File: config.mk
export PLATFORM = asap7
export DESIGN_NAME = idma_job_dispatcher
export DESIGN_NICKNAME = d
export VERILOG_FILES = /design/src/rtl/redmule_tile_pkg.sv /design/src/rtl/idma_job_fifo.sv /design/src/rtl/idma_job_dispatcher.sv
export SDC_FILE = /design/constraint.sdc
export NUM_CORES = 1
export LEC_CHECK = 0
export BUFFER_PORTS_ARGS = -buffer_cell BUFx2_ASAP7_75t_R
export CORE_MARGIN = 2
export CORE_UTILIZATION = 55
export CORNER = TC
export DETAILED_ROUTE_END_ITERATION = 12
export GPL_TIMING_DRIVEN = 1
export PLACE_DENSITY = 0.8
export SKIP_LAST_GASP = 1
export SLEW_MARGIN = 15
export SYNTH_ARGS = -nofsm -noshare
export SYNTH_HDL_FRONTEND = slang
export SYNTH_SLANG_ARGS = --single-unit
File: constraint.sdc
# times in ps, capacitances in fF
create_clock -name clk_i -period 540 [get_ports clk_i]
set_input_delay 81 -clock clk_i [delete_from_list [all_inputs] [get_ports clk_i]]
set_output_delay 81 -clock clk_i [all_outputs]
set_load 2 [all_outputs]
File: src/rtl/redmule_tile_pkg.sv
// rtl/redmule_tile_pkg.sv - shared job/channel types and width defaults for the tile DMA job dispatcher
package redmule_tile_pkg;

    localparam int unsigned IDMA_ADDR_W = 32;
    localparam int unsigned IDMA_LEN_W  = 32;
    localparam int unsigned IDMA_ID_W   = 8;

    typedef enum logic [1:0] {
        IDMA_CH_IDLE  = 2'd0,
        IDMA_CH_ISSUE = 2'd1,
        IDMA_CH_WAIT  = 2'd2
    } idma_ch_state_e;

    typedef struct packed {
        logic [IDMA_ADDR_W-1:0] src;
        logic [IDMA_ADDR_W-1:0] dst;
        logic [IDMA_LEN_W-1:0]  len;
        logic                   dir;
        logic [IDMA_ID_W-1:0]   id;
    } idma_job_t;

endpackage

File: src/rtl/idma_job_fifo.sv
// rtl/idma_job_fifo.sv - synchronous job FIFO with flush, full/empty and usage outputs
module idma_job_fifo
    import redmule_tile_pkg::*;
#(
    parameter int unsigned DEPTH = 4,
    parameter type         job_t = idma_job_t
) (
    input  logic                       clk_i,
    input  logic                       rst_i,
    input  logic                       flush_i,
    input  logic                       push_i,
    input  job_t                       data_i,
    input  logic                       pop_i,
    output job_t                       data_o,
    output logic                       full_o,
    output logic                       empty_o,
    output logic [$clog2(DEPTH+1)-1:0] usage_o
);

    localparam int unsigned PTR_W = $clog2(DEPTH);
    localparam int unsigned CNT_W = $clog2(DEPTH+1);

    job_t             mem_q [DEPTH];
    logic [PTR_W-1:0] wptr_q;
    logic [PTR_W-1:0] rptr_q;
    logic [CNT_W-1:0] cnt_q;
    logic             do_push;
    logic             do_pop;

    // Flush wins over both push and pop in the same cycle.
    assign do_push = push_i && !full_o && !flush_i;
    assign do_pop  = pop_i && !empty_o && !flush_i;

    assign full_o  = (cnt_q == CNT_W'(DEPTH));
    assign empty_o = (cnt_q == '0);
    assign usage_o = cnt_q;
    assign data_o  = mem_q[rptr_q];

    always_ff @(posedge clk_i) begin
        if (rst_i || flush_i) begin
            wptr_q <= '0;
            rptr_q <= '0;
            cnt_q  <= '0;
        end else begin
            if (do_push) begin
                wptr_q <= wptr_q + PTR_W'(1);
            end
            if (do_pop) begin
                rptr_q <= rptr_q + PTR_W'(1);
            end
            cnt_q <= cnt_q + CNT_W'(do_push) - CNT_W'(do_pop);
        end
    end

    always_ff @(posedge clk_i) begin
        if (do_push) begin
            mem_q[wptr_q] <= data_i;
        end
    end

endmodule

File: src/rtl/idma_job_dispatcher.sv
// rtl/idma_job_dispatcher.sv - in-order iDMA job queue feeding the AXI2OBI and OBI2AXI channels
// Optional busy-cycle counters when IDMA_JOB_DISPATCH_PERF_EN is defined.
module idma_job_dispatcher
    import redmule_tile_pkg::*;
#(
    parameter int unsigned QUEUE_DEPTH = 4,
    parameter int unsigned ADDR_W      = IDMA_ADDR_W,
    parameter int unsigned LEN_W       = IDMA_LEN_W,
    parameter int unsigned ID_W        = IDMA_ID_W
) (
    input  logic                             clk_i,
    input  logic                             rst_i,
    input  logic                             clear_i,
    input  logic                             job_valid_i,
    output logic                             job_ready_o,
    input  logic                             job_dir_i,
    input  logic [ADDR_W-1:0]                job_src_i,
    input  logic [ADDR_W-1:0]                job_dst_i,
    input  logic [LEN_W-1:0]                 job_len_i,
    output logic [ID_W-1:0]                  job_id_o,
    output logic                             a2o_valid_o,
    input  logic                             a2o_ready_i,
    output logic [ADDR_W-1:0]                a2o_src_o,
    output logic [ADDR_W-1:0]                a2o_dst_o,
    output logic [LEN_W-1:0]                 a2o_len_o,
    input  logic                             a2o_done_i,
    input  logic                             a2o_error_i,
    output logic                             a2o_cpl_o,
    output logic [ID_W-1:0]                  a2o_cpl_id_o,
    output logic                             a2o_cpl_err_o,
    output logic                             o2a_valid_o,
    input  logic                             o2a_ready_i,
    output logic [ADDR_W-1:0]                o2a_src_o,
    output logic [ADDR_W-1:0]                o2a_dst_o,
    output logic [LEN_W-1:0]                 o2a_len_o,
    input  logic                             o2a_done_i,
    input  logic                             o2a_error_i,
    output logic                             o2a_cpl_o,
    output logic [ID_W-1:0]                  o2a_cpl_id_o,
    output logic                             o2a_cpl_err_o,
`ifdef IDMA_JOB_DISPATCH_PERF_EN
    output logic [31:0]                      a2o_busy_cnt_o,
    output logic [31:0]                      o2a_busy_cnt_o,
`endif
    output logic [$clog2(QUEUE_DEPTH+1)-1:0] pending_o,
    output logic                             idle_o
);

    localparam logic [1:0] ST_IDLE  = IDMA_CH_IDLE;
    localparam logic [1:0] ST_ISSUE = IDMA_CH_ISSUE;
    localparam logic [1:0] ST_WAIT  = IDMA_CH_WAIT;

    typedef struct packed {
        logic [ADDR_W-1:0] src;
        logic [ADDR_W-1:0] dst;
        logic [LEN_W-1:0]  len;
        logic              dir;
        logic [ID_W-1:0]   id;
    } job_t;

    job_t            push_job;
    job_t            head;
    logic            fifo_full;
    logic            fifo_empty;
    logic            accept;
    logic [ID_W-1:0] id_q;

    logic [1:0]             ch_pop;
    logic [1:0]             ch_idle;
    logic [1:0]             ch_valid;
    logic [1:0]             ch_cpl;
    logic [1:0]             ch_cpl_err;
    logic [1:0][ID_W-1:0]   ch_cpl_id;
    logic [1:0][ADDR_W-1:0] ch_src;
    logic [1:0][ADDR_W-1:0] ch_dst;
    logic [1:0][LEN_W-1:0]  ch_len;
    logic [1:0]             ch_ready;
    logic [1:0]             ch_done;
    logic [1:0]             ch_error;
`ifdef IDMA_JOB_DISPATCH_PERF_EN
    logic [1:0][31:0]       ch_busy;
`endif

    assign ch_ready = {o2a_ready_i, a2o_ready_i};
    assign ch_done  = {o2a_done_i,  a2o_done_i};
    assign ch_error = {o2a_error_i, a2o_error_i};

    assign job_ready_o = !fifo_full;
    assign job_id_o    = id_q;
    // A push coinciding with clear is dropped and does not consume an ID.
    assign accept      = job_valid_i && !fifo_full && !clear_i;

    assign push_job.src = job_src_i;
    assign push_job.dst = job_dst_i;
    assign push_job.len = job_len_i;
    assign push_job.dir = job_dir_i;
    assign push_job.id  = id_q;

    always_ff @(posedge clk_i) begin
        if (rst_i) begin
            id_q <= '0;
        end else if (accept) begin
            id_q <= id_q + ID_W'(1);
        end
    end

    idma_job_fifo #(
        .DEPTH (QUEUE_DEPTH),
        .job_t (job_t)
    ) u_fifo (
        .clk_i   (clk_i),
        .rst_i   (rst_i),
        .flush_i (clear_i),
        .push_i  (accept),
        .data_i  (push_job),
        .pop_i   (|ch_pop),
        .data_o  (head),
        .full_o  (fifo_full),
        .empty_o (fifo_empty),
        .usage_o (pending_o)
    );

    for (genvar c = 0; c < 2; c++) begin : g_ch
        logic [1:0]        state_q;
        logic [ADDR_W-1:0] src_q;
        logic [ADDR_W-1:0] dst_q;
        logic [LEN_W-1:0]  len_q;
        logic [ID_W-1:0]   id_q;
        logic              cpl_q;
        logic              cpl_err_q;
        logic [ID_W-1:0]   cpl_id_q;

        // Only the channel matching the head direction may pop, so pops never collide.
        assign ch_pop[c] = (state_q == ST_IDLE) && !fifo_empty && (head.dir == 1'(c)) && !clear_i;

        always_ff @(posedge clk_i) begin
            if (rst_i) begin
                state_q   <= ST_IDLE;
                src_q     <= '0;
                dst_q     <= '0;
                len_q     <= '0;
                id_q      <= '0;
                cpl_q     <= 1'b0;
                cpl_err_q <= 1'b0;
                cpl_id_q  <= '0;
            end else begin
                cpl_q <= 1'b0;
                case (state_q)
                    ST_IDLE: begin
                        if (ch_pop[c]) begin
                            if (head.len != '0) begin
                                state_q <= ST_ISSUE;
                                src_q   <= head.src;
                                dst_q   <= head.dst;
                                len_q   <= head.len;
                                id_q    <= head.id;
                            end else begin
                                // Zero-length jobs complete locally without touching the channel.
                                cpl_q     <= 1'b1;
                                cpl_id_q  <= head.id;
                                cpl_err_q <= 1'b0;
                            end
                        end
                    end
                    ST_ISSUE: begin
                        if (ch_ready[c]) begin
                            state_q <= ST_WAIT;
                        end
                    end
                    ST_WAIT: begin
                        if (ch_done[c]) begin
                            state_q   <= ST_IDLE;
                            cpl_q     <= 1'b1;
                            cpl_id_q  <= id_q;
                            cpl_err_q <= ch_error[c];
                        end
                    end
                    default: state_q <= ST_IDLE;
                endcase
            end
        end

        assign ch_idle[c]    = (state_q == ST_IDLE);
        assign ch_valid[c]   = (state_q == ST_ISSUE);
        assign ch_src[c]     = src_q;
        assign ch_dst[c]     = dst_q;
        assign ch_len[c]     = len_q;
        assign ch_cpl[c]     = cpl_q;
        assign ch_cpl_id[c]  = cpl_id_q;
        assign ch_cpl_err[c] = cpl_err_q;

`ifdef IDMA_JOB_DISPATCH_PERF_EN
        logic [31:0] busy_q;

        always_ff @(posedge clk_i) begin
            if (rst_i) begin
                busy_q <= '0;
            end else if ((state_q != ST_IDLE) && (busy_q != 32'hFFFF_FFFF)) begin
                busy_q <= busy_q + 32'd1;
            end
        end

        assign ch_busy[c] = busy_q;
`endif
    end

    assign idle_o = fifo_empty && (&ch_idle);

    assign a2o_valid_o   = ch_valid[0];
    assign a2o_src_o     = ch_src[0];
    assign a2o_dst_o     = ch_dst[0];
    assign a2o_len_o     = ch_len[0];
    assign a2o_cpl_o     = ch_cpl[0];
    assign a2o_cpl_id_o  = ch_cpl_id[0];
    assign a2o_cpl_err_o = ch_cpl_err[0];

    assign o2a_valid_o   = ch_valid[1];
    assign o2a_src_o     = ch_src[1];
    assign o2a_dst_o     = ch_dst[1];
    assign o2a_len_o     = ch_len[1];
    assign o2a_cpl_o     = ch_cpl[1];
    assign o2a_cpl_id_o  = ch_cpl_id[1];
    assign o2a_cpl_err_o = ch_cpl_err[1];

`ifdef IDMA_JOB_DISPATCH_PERF_EN
    assign a2o_busy_cnt_o = ch_busy[0];
    assign o2a_busy_cnt_o = ch_busy[1];
`endif

endmodule

Word level (Yosys, flattened, before mapping):

Memories as Yosys holds them, arrays and structs flattened. A register that Yosys moved wholly into a read port is not among the register bits.
Index checks and enable logic that the tools add are counted.

* bits in registers: 247
* memory bits (writable): 420
* input bits: 107
* output and inout port bits: 227
* word-level logic and storage cells: 107
* memories: 1

* add/sub/neg operators: 5
* equality and inequality tests: 15
* muxes and demuxes: 34
* bitwise operators: 1
* reductions and logical operators: 31

Memory list
* u_fifo.mem_q: depth 4, bits a word 105, read ports 1, clocked after Yosys merged registers in 1, wr ports 1, line idma_job_fifo.sv:23 `job_t mem_q [DEPTH];`

Operators by type and width (number)
* 8-bit 2-to-1 mux: 5
* 8-bit one-hot mux with 2 select lines: 2
* 32-bit nonzero test: 1
* 2-bit 2-to-1 mux: 9
* 4-bit AND reduction: 4
* 1-bit logical AND: 13
* 1-bit 2-to-1 mux: 12
* 2-bit != test, second input constant: 6
* 2-bit one-hot mux with 3 select lines: 2
* 8-bit by 1-bit adder with 8-bit output, second input constant: 1
* 2-bit by 1-bit != test with 1-bit output, second input constant: 4
* 1-bit one-hot mux with 2 select lines: 4
* 3-bit AND reduction: 2
* 2-bit by 1-bit adder with 2-bit output, second input constant: 2
* 2-bit by 1-bit == test with 1-bit output, second input constant: 2
* 2-bit == test, second input constant: 2
* 2-bit logical NOT: 2
* 2-bit nonzero test: 2
* 3-bit by 1-bit adder with 3-bit output: 1
* 3-bit == test, second input constant: 1
* 1-bit logical NOT: 3
* 3-bit logical NOT: 1
* 3-bit by 1-bit subtractor with 3-bit output: 1
* 2-bit AND reduction: 1
* other kinds (3): 3

Depth between registers and ports, before layout:

Gate-level depths: netlist (run 1).

* word-level depth: 10
* gate-level depth with buffers: 14
* mapped depth without buffers: 10

Modules after synthesis:

Synthesis (run 1) repeated with hierarchy kept, for this count alone.

* cell total of the unflattened synthesis: 3440
* area total of the unflattened synthesis: 437.735 µm²

By module, submodules not included
* idma_job_fifo: times used 1, cells each 2257, area each 289.661 µm², sequential area each 125.096 µm²
* idma_job_dispatcher: times used 1, cells each 1183, area each 148.074 µm², sequential area each 69.984 µm²

Least setup slack after synthesis (run 1):

Ideal clock, no wire load.

* path kind: register -> register
* from: reg with a tool-made name
* to: reg u_fifo.cnt_q[2], in the netlist u_fifo.usage_o[2]
* arrival: 461.3 ps
* setup slack: 60.9 ps
* stages on the path, launching flop included: 15
* path buffers: 5
* clock period less this slack: 479.1 ps
* cell sequence: DFFHQNx1 > BUFx6f > BUFx12f > BUFx2 > BUFx2 > OA211x2 > OA211x2 > BUFx2 > NOR2x1 > XNOR2x2 > AND2x2 > FAx1 > XNOR2x2 > XNOR2x2 > AND2x2

RTL lines
* end signal: assignment: line idma_job_fifo.sv:51 `cnt_q <= cnt_q + CNT_W'(do_push) - CNT_W'(do_pop);`
* end: declaration: line idma_job_fifo.sv:26 `logic [CNT_W-1:0] cnt_q;`

==> results of run 1 <==
==> worst paths after layout <==
check / start / to / slack, ps / depth (start not counted)
max: flop / a2o_dst_o[1] / 2 / 8
min reg2reg: g_ch[1].id_q[4] / g_ch[1].id_q[4] / 58 / 1
max reg2reg: flop / a2o_dst_o[1] / 2 / 8
min: job_src_i[1] / u_fifo.mem_q[1][74] / 11 / 2
==> cells in the mapped netlist (2+ instances only) <==
master,instances,share of area
AOI211x1,210,0.083
NAND2x2,2,0.00066
BUFx6f,5,0.0016
OA21x2,99,0.023
AND3x1,250,0.049
BUFx12f,14,0.0083
OAI21x1,4,0.0011
AND4x1,9,0.0021
OR3x1,43,0.0085
NOR2x1,303,0.060
BUFx2,235,0.039
NOR3x1,9,0.0033
BUFx3,6,0.0012
BUFx4f,15,0.0039
XNOR2x2,8,0.0029
AO21x1,471,0.093
NAND2x1,209,0.041
INVx1,447,0.044
DFFHQNx1,669,0.44
AND2x2,209,0.041
OA211x2,158,0.042
OR4x1,37,0.0085
OR2x2,4,0.00079
==> power groups by stage <==
stage	Combinational, mW	Clock [mW]	Sequential (mW)
after CTS	0.956	1.04	1.98
after global placement	0.942	0	2.02
after global routing	1.00	1.08	1.98
final	0.957	1.04	1.97
after floorplan	0.802	0	2.01
after detailed placement	0.952	0	2.02
==> area by class of cell <==
cell class | count | area, um^2 | area share
inverters | 447 | 19.6 | 0.0413
flip-flops and latches | 669 | 195 | 0.412
clock buffers | 51 | 13.2 | 0.0279
well taps | 261 | 7.61 | 0.0161
repair buffers | 389 | 31.6 | 0.0666
multi-input cells | 2032 | 205 | 0.432
clock inverters | 13 | 1.72 | 0.00363
==> layer usage <==
metal  track usage  vias to the layer above  wire length [um]
M1               -                    11600                 -
M2           0.255                    15600              3730
M3           0.196                     1577              4200
M4          0.0328                      296              1060
M5          0.0271                        2               425
M6               0                        0                 0
M7               0                        -                 0
==> cells by family after synthesis <==
logic type               share of synthesized area
AO/OA/AOI/OAI                                0.242
XOR/XNOR                                   0.00326
buffers and inverters                       0.0978
adder cells (fa/ha/maj)                   0.000461
flip-flops                                   0.440
AND/OR/NAND/NOR                              0.216
==> repair_timing <==
action,in CTS,in global routing
gates resized for setup,0,1
setup endpoints to repair,0,43
setup buffers,0,3
==> state kept, by name, summed over array words and instances (netlist names), named ones only <==
name,cells
a2o_cpl_id_o,8
u_fifo.wptr_q,2
o2a_dst_o,32
a2o_src_o,32
g_ch.state_q,4
a2o_cpl_o,1
job_id_o,8
a2o_len_o,32
o2a_cpl_o,1
o2a_src_o,32
a2o_cpl_err_o,1
a2o_dst_o,32
g_ch.id_q,16
u_fifo.rptr_q,2
o2a_cpl_id_o,8
o2a_cpl_err_o,1
o2a_len_o,32
u_fifo.usage_o,3
u_fifo.mem_q,420
==> qor.yml, run 1 <==
place:
  dp_hpwl_mm: 6.36
  gp_congestion: 0.562
  place_ws_ps: 40.2
  placed_area_um2: 458
  dp_cells: 3794
  portBuffers: 333
finish:
  final_common_cell: "DFFHQNx1"
  fill_cells: 4021
  syn2layout_area_growth_pct: 6.86
  antenna_cells: 0
  drive_gt1_frac: 0.261
  final_nets: 3684
  utilization: 0.596
  layoutNonFillerInstCount: 3862
  final_cell_mix: "667 x DFFHQNx1, 471 x AO21x1, 446 x INVx1, 337 x BUFx2, 303 x NOR2x1"
  fin_area_um2: 474
power_and_ir_drop:
  p_switching_mw: 1.09
  intPower_mw: 2.88
  clockPowerShare: 0.261
  p_total_mw: 3.97
  comb_power_share: 0.241
  total_leakage_power_nw: 426
  powerDensity_nw_per_um2: 8380
  peakVddDrop_v: 0.00303
  p_seq_frac: 0.498
  switching_share: 0.275
route:
  vias: 29100
  drc: 0
  vias_per_cell: 7.53
  totalWireLength_mm: 9.41
  drtIter0Drc: 782
  wire_per_inst_um: 2.44
  drtPass1Iterations: 4
  drtAntennaViolNets: 0
sta:
  final.setup.worst_slack_ps: 1.74
  rsz0062_at_grt: "no"
  finalCritPeriodShare: 0.997
  fmax_mhz: 1860
  tns_ps: 0
  setup_viol: 0
  period_needed_ps: 538
  hold_slack_ps: 11.1
  drv_slew: 0
  relSlewSlack: 0.104
  finalHoldViolations: 0
  skew_ps: 12.0
  worst_pin_slew_ps: 287
clocking:
  htreeDepth: 2
  clk_pin_slew_ps: 19
  cts_made_buffers: 37
  clock-sinks: 669
  cts_tree: "done"
  cts_max_path_buffers: 3
  clockRootBuffer: "BUFx8"
  cts.hold.buffers_added: 0
  clock_latency_ps: 95
floorplanning:
  die_y_um: 32.4
  die_w_um: 32.4
  die-area_um2: 1050
  start_util: 0.558
  coreArea_um2: 795
  rows: 104
  pin_count: 334
yosys:
  ys_seq_area_frac: 0.440
  async_flop_share: 0
  syn_inst: 3423
  synth_top_flop_cell: "DFFHQNx1"
  synth_warnings: 1
  ys_seq_elements: 669
  avgSynthCellArea_um2: 0.129
  netlist_area_um2: 443
  ys_types: 30
  syn-num-nets: 3531
setup_path:
  setup.worst_path.start_class: "flop"
  critPathMaxStageDelay_ps: 76
  path_cells: "BUFx6f > OA211x2 > OR4x1 > OR4x1 > OR4x2 > NAND2x2 > BUFx6f > AOI211x1"
  critPathTopFamily: "simple AND/OR/NAND/NOR gates"
  arrival_ps: 615
  critical_path_required_ps: 616
  crit_fanout: 63
  cp_slowest_cell: "OR4x2"
  critical_path_buf_inv_count: 2
  end_kind: "flop"
  crit_type: "flop to flop"
global_route:
  grt_pass1_vias: 25800
  grt_pass1_wl_mm: 14.2
  grt_use_total: 0.104
  grt_max_degree: 116
  grt-ovfl-total: 0
status:
  status: "complete, no violations"
flow_run:
  drv_cap: 0
worst_hold_path:
  hold_class: "input pin to flop"
Note: power is estimated with default switching activity, not from simulation.
==> run 2: changes to the inputs <==
ABC_AREA = 1   (was not set)
==> qor.yml, run 2 <==
status:
  status: "complete, no violations"  # unchanged
yosys:
  syn-num-nets: 3536  # was 3531
  ys_seq_area_frac: 0.449  # was 0.440
  synth_top_flop_cell: "DFFHQNx1"  # unchanged
  ys_types: 28  # was 30
  yosys.area.top_type_share: 0.449  # was 0.440
  avgSynthCellArea_um2: 0.127  # was 0.129 um^2
  synth_top_area_cell: "DFFHQNx1"  # unchanged
  netlist_area_um2: 434  # was 443 um^2
  ys_top_cells_by_count: "929 x NOR2x1, 731 x AO21x1, 669 x DFFHQNx1, 249 x INVx1, 235 x OAI21x1"  # was 669 x DFFHQNx1, 471 x AO21x1, 447 x INVx1, 303 x NOR2x1, 250 x AND3x1
  async_flop_share: 0  # unchanged
  ys_seq_elements: 669  # unchanged
  synth_most_common_cell: "NOR2x1"  # was DFFHQNx1
  syn_inst: 3428  # was 3423
  synth_warnings: 1  # unchanged
  synth_area_leaders: "DFFHQNx1 45%, NOR2x1 19%, AO21x1 15%"  # was DFFHQNx1 44%, AO21x1 9.3%, AOI211x1 8.3%
clocking:
  cts_made_buffers: 37  # unchanged
  htreeDepth: 2  # unchanged
  cts_tree: "done"  # unchanged
  clock_latency_ps: 98  # was 95 ps
  clockRootBuffer: "BUFx8"  # unchanged
  cts_resized: 0  # unchanged
  cts_setup_buffers: 0  # unchanged
  clock-sinks: 669  # unchanged
  cts_max_path_buffers: 3  # unchanged
  cts.hold.buffers_added: 0  # unchanged
  clk_pin_slew_ps: 19  # about the same
setup_path:
  critical_path_required_ps: 620  # was 616 ps
  arrival_ps: 589  # was 615 ps
  cp_slowest_cell: "DFFHQNx3"  # was OR4x2
  critPathTopFamily: "buffers and inverters"  # was simple AND/OR/NAND/NOR gates
  critPathMaxStageDelay_ps: 78  # was 76 ps
  crit_fanout: 33  # was 63
  critical_path_buf_inv_count: 4  # was 2
  path_cells: "INVx5 > BUFx3 > OAI21x1 > OAI22x1 > AND3x1 > INVx1 > AO21x2 > BUFx6f > NAND2x1 > AOI21x1"  # was BUFx6f > OA211x2 > OR4x1 > OR4x1 > OR4x2 > NAND2x2 > BUFx6f > AOI211x1
  end_kind: "flop"  # unchanged
  setup.worst_path.start_class: "flop"  # unchanged
  crit_type: "flop to flop"  # unchanged
global_route:
  grt_max_degree: 89  # was 116
  grt_pass1_wl_mm: 14.1  # was 14.2 mm
  grt-ovfl-total: 0  # unchanged
  grt_use_total: 0.105  # was 0.104
  grt_pass1_vias: 25100  # was 25800
sta:
  rsz0062_at_grt: "no"  # unchanged
  relSlewSlack: 0.314  # was 0.104
  tns_ps: 0  # unchanged
  period_needed_ps: 508  # was 538 ps
  hold_slack_ps: 8.75  # was 11.1 ps
  finalHoldViolations: 0  # unchanged
  skew_ps: 12.3  # was 12.0 ps
  fmax_mhz: 1970  # was 1860 MHz
  drv_slew: 0  # unchanged
  finalCritPeriodShare: 0.941  # was 0.997
  worst_pin_slew_ps: 219  # was 287 ps
  setup_viol: 0  # unchanged
worst_hold_path:
  hold_class: "input pin to flop"  # unchanged
power_and_ir_drop:
  peakVddDrop_v: 0.00407  # was 0.00303 V
  total_leakage_power_nw: 436  # was 426 nW
  powerDensity_nw_per_um2: 7960  # was 8380 nW/um^2
finish:
  top_register: "u_fifo.mem_q"  # unchanged
  antenna_cells: 0  # unchanged
  final_nets: 3747  # was 3684
  final_common_cell: "NOR2x1"  # was DFFHQNx1
  largest_reg_flops: 420  # unchanged
  drive_gt1_frac: 0.142  # was 0.261
  final_cell_mix: "929 x NOR2x1, 729 x AO21x1, 667 x DFFHQNx1, 338 x BUFx2, 248 x INVx1"  # was 667 x DFFHQNx1, 471 x AO21x1, 446 x INVx1, 337 x BUFx2, 303 x NOR2x1
  utilization: 0.608  # was 0.596
  syn2layout_area_growth_pct: 9.09  # was 6.86%
floorplanning:
  rows: 103  # was 104
  die_y_um: 32.1  # was 32.4 um
  start_util: 0.557  # was 0.558
  die-area_um2: 1030  # was 1050 um^2
  die_w_um: 32.1  # was 32.4 um
  pin_count: 334  # unchanged
  coreArea_um2: 779  # was 795 um^2
route:
  vias: 28200  # was 29100
  drtAntennaViolNets: 0  # unchanged
  wire_per_inst_um: 2.37  # was 2.44 um
  drc: 0  # unchanged
  drtPass1Iterations: 4  # unchanged
  drtIter0Drc: 629  # was 782
  totalWireLength_mm: 9.31  # was 9.41 mm
  vias_per_cell: 7.18  # was 7.53
place:
  portBuffers: 333  # unchanged
  dp_hpwl_mm: 6.51  # was 6.36 mm
  gp_congestion: 0.559  # was 0.562
flow_run:
  drv_cap: 0  # unchanged
[run 2: logic make-up after synthesis]
group | count (synthesis) | synth area share
adder cells (fa/ha/maj) | 1 | 0.000470
buffers and inverters | 492 | 0.0691
AND/OR/NAND/NOR | 1206 | 0.246
XOR/XNOR | 3 | 0.00111
flip-flops | 669 | 0.449
AO/OA/AOI/OAI | 1057 | 0.235
[run 2: layer usage]
layer | GRT usage | vias up | wire length, um
M7 | 0 | - | 0
M1 | - | 11300 | -
M4 | 0.0336 | 273 | 1050
M2 | 0.257 | 15000 | 3690
M5 | 0.0287 | 6 | 402
M3 | 0.197 | 1544 | 4160
M6 | 0 | 0 | 0
[run 2: power by group]
group	internal [mW]	switching, mW	leakage [nW]
Sequential	1.77	0.119	148
Clock	0.616	0.523	25.4
Combinational	0.338	0.402	263
Total	2.73	1.04	436
[run 2: final timing paths]
check,from,endpoint,slack (ps),cells past startpoint
setup reg to reg,flop,a2o_src_o[21],32,10
hold reg to reg,o2a_cpl_id_o[6],o2a_cpl_id_o[6],62,3
hold / removal,job_len_i[3],u_fifo.mem_q[3][12],9,2
setup / recovery,flop,a2o_src_o[21],32,10
[run 2: through the flow]
stage / setup WS, ps / instances / cell area (um^2) / power [mW]
global placement: 38.0 / 3857 / 457 / 2.67
finish: 31.7 / 3926 / 474 / 3.77
floorplan: 109 / 3428 / 434 / 2.55
detailed placement: 40.5 / 3857 / 457 / 2.68
global route: 19.3 / 3926 / 474 / 3.86
CTS: 42.5 / 3925 / 473 / 3.78
[run 2: layout make-up]
cell class / count / area [um^2]
Clock inverter: 10 / 1.20
Fill cell: 4108 / 306
Sequential cell: 669 / 195
Clock buffer: 58 / 15.5
Inverter: 251 / 11.2
Tap cell: 258 / 7.52
Multi-Input combinational cell: 2267 / 209
Timing Repair Buffer: 413 / 34.0
==> run 3: changes to the inputs <==
ABC_AREA = not set   (was 1)
clock period = 550 ps   (was 540 ps; I/O delays follow)
==> qor.yml, run 3 (synthesis results as in run 1) <==
power_and_ir_drop:
  powerDensity_nw_per_um2: 8340  # was 7960 nW/um^2
  total_leakage_power_nw: 431  # was 436 nW
  peakVddDrop_v: 0.00306  # was 0.00407 V
route:
  totalWireLength_mm: 9.49  # was 9.31 mm
  drc: 0  # unchanged
  vias_per_cell: 7.55  # was 7.18
  wl_m2_mm: 3.76  # was 3.69 mm
  drtIter0Drc: 739  # was 629
  vias: 29200  # was 28200
  route.m4.wl_mm: 1.03  # was 1.05 mm
  drtPass1Iterations: 4  # unchanged
  wire_per_inst_um: 2.45  # was 2.37 um
  drtAntennaViolNets: 0  # unchanged
  dr_wl_m3_mm: 4.29  # was 4.16 mm
global_route:
  grt_max_degree: 126  # was 89
  grt_pass1_vias: 25900  # was 25100
  grt_pass1_wl_mm: 14.4  # was 14.1 mm
  grt_use_total: 0.105  # about the same
  grt-ovfl-total: 0  # unchanged
place:
  gp_congestion: 0.578  # was 0.559
  portBuffers: 333  # unchanged
  dp_hpwl_mm: 6.43  # was 6.51 mm
  place_ws_ps: 54.0  # was 40.5 ps
floorplanning:
  start_util: 0.558  # was 0.557
  die_y_um: 32.4  # was 32.1 um
  die-area_um2: 1050  # was 1030 um^2
  rows: 104  # was 103
  coreArea_um2: 795  # was 779 um^2
  pin_count: 334  # unchanged
  die_w_um: 32.4  # was 32.1 um
sta:
  relSlewSlack: 0.0186  # was 0.314
  fmax_mhz: 1860  # was 1970 MHz
  final.setup.worst_slack_ps: 11.3  # was 31.7 ps
  finalHoldViolations: 0  # unchanged
  drv_slew: 0  # unchanged
  rsz0062_at_grt: "no"  # unchanged
  skew_ps: 11.3  # was 12.3 ps
  hold_slack_ps: 10.1  # was 8.75 ps
  finalCritPeriodShare: 0.979  # was 0.941
  period_needed_ps: 539  # was 508 ps
  tns_ps: 0  # unchanged
  worst_pin_slew_ps: 314  # was 219 ps
  setup_viol: 0  # unchanged
finish:
  final_nets: 3692  # was 3747
  drive_gt1_frac: 0.263  # was 0.142
  antenna_cells: 0  # unchanged
  top_register: "u_fifo.mem_q"  # unchanged
  final_cell_mix: "667 x DFFHQNx1, 471 x AO21x1, 446 x INVx1, 335 x BUFx2, 303 x NOR2x1"  # was 929 x NOR2x1, 729 x AO21x1, 667 x DFFHQNx1, 338 x BUFx2, 248 x INVx1
  fill_cells: 4037  # was 4108
  largest_reg_flops: 420  # unchanged
  syn2layout_area_growth_pct: 7.29  # was 9.09%
  final_common_cell: "DFFHQNx1"  # was NOR2x1
clocking:
  cts_max_path_buffers: 3  # unchanged
  cts_setup_buffers: 0  # unchanged
  cts.hold.buffers_added: 0  # unchanged
  cts_resized: 0  # unchanged
  cts_tree: "done"  # unchanged
  cts_made_buffers: 37  # unchanged
  clk_pin_slew_ps: 20  # was 19 ps
  htreeDepth: 2  # unchanged
  clock-sinks: 669  # unchanged
  clock_latency_ps: 95  # was 98 ps
  clockRootBuffer: "BUFx8"  # unchanged
setup_path:
  end_kind: "flop"  # unchanged
  critical_path_required_ps: 619  # was 620 ps
  arrival_ps: 608  # was 589 ps
  crit_fanout: 89  # was 33
  crit_type: "flop to flop"  # unchanged
  setup.worst_path.start_class: "flop"  # unchanged
flow_run:
  drv_cap: 0  # unchanged
status:
  status: "complete, no violations"  # unchanged
worst_hold_path:
  hold_class: "input pin to flop"  # unchanged
run 3: changes by cell type in the layout (fill, tap and decap cells not counted), sizes merged, moves of 190 or more:
cell    delta
NOR2     -628
AO21     -260
AND3     +232
OAI21    -231
AOI211   +210
INV      +197
AND2     +190
run 3: per-stage QoR:
step	std cells	utilization	instance area (um^2)	total power, mW
2_1_floorplan	3423	-	443	2.76
3_3_place_gp	3806	0.578	460	2.92
3_5_place_dp	3806	0.578	460	2.93
4_1_cts	3871	0.599	476	3.97
5_1_grt	3871	0.599	476	4.06
6_report	3871	0.599	476	3.96
run 3: worst paths after layout:
kind                         from             endpoint  slack, ps  depth (start not counted)
setup / recovery             flop        o2a_src_o[14]         11                          8
hold / removal       job_dst_i[6]  u_fifo.mem_q[3][47]         10                          2
setup reg to reg             flop        o2a_src_o[14]         11                          8
hold reg to reg   g_ch[1].id_q[2]      g_ch[1].id_q[2]         57                          1
run 3: final cells by class:
cell class / instances / area (um^2) / share of cell area
Clock buffer: 54 / 14.8 / 0.0311
Clock inverter: 11 / 1.17 / 0.00245
Inverter: 447 / 19.6 / 0.0411
Multi-Input combinational cell: 2032 / 205 / 0.431
Sequential cell: 669 / 195 / 0.410
Tap cell: 261 / 7.61 / 0.0160
Timing Repair Buffer: 397 / 32.5 / 0.0683
run 3: report_power, final:
part / internal, mW / total, mW / switching (mW)
logic: 0.521 / 0.941 / 0.420
registers: 1.79 / 1.94 / 0.147
clock network: 0.578 / 1.09 / 0.508
run 3: layer usage:
metal,vias to the layer above,track usage
M7,-,0
M6,0,0
M5,2,0.0271
M4,285,0.0282
M3,1597,0.201
M2,15700,0.259
M1,11600,-
run 3: critical path: stages, from the launching register on:
cell and delay [ps]:
DFFHQNx3 101, BUFx10 48, OA211x2 41, OR4x1 41, OR4x1 39, OR4x2 67
BUFx6f 46, AND3x1 45, AOI211x1 16
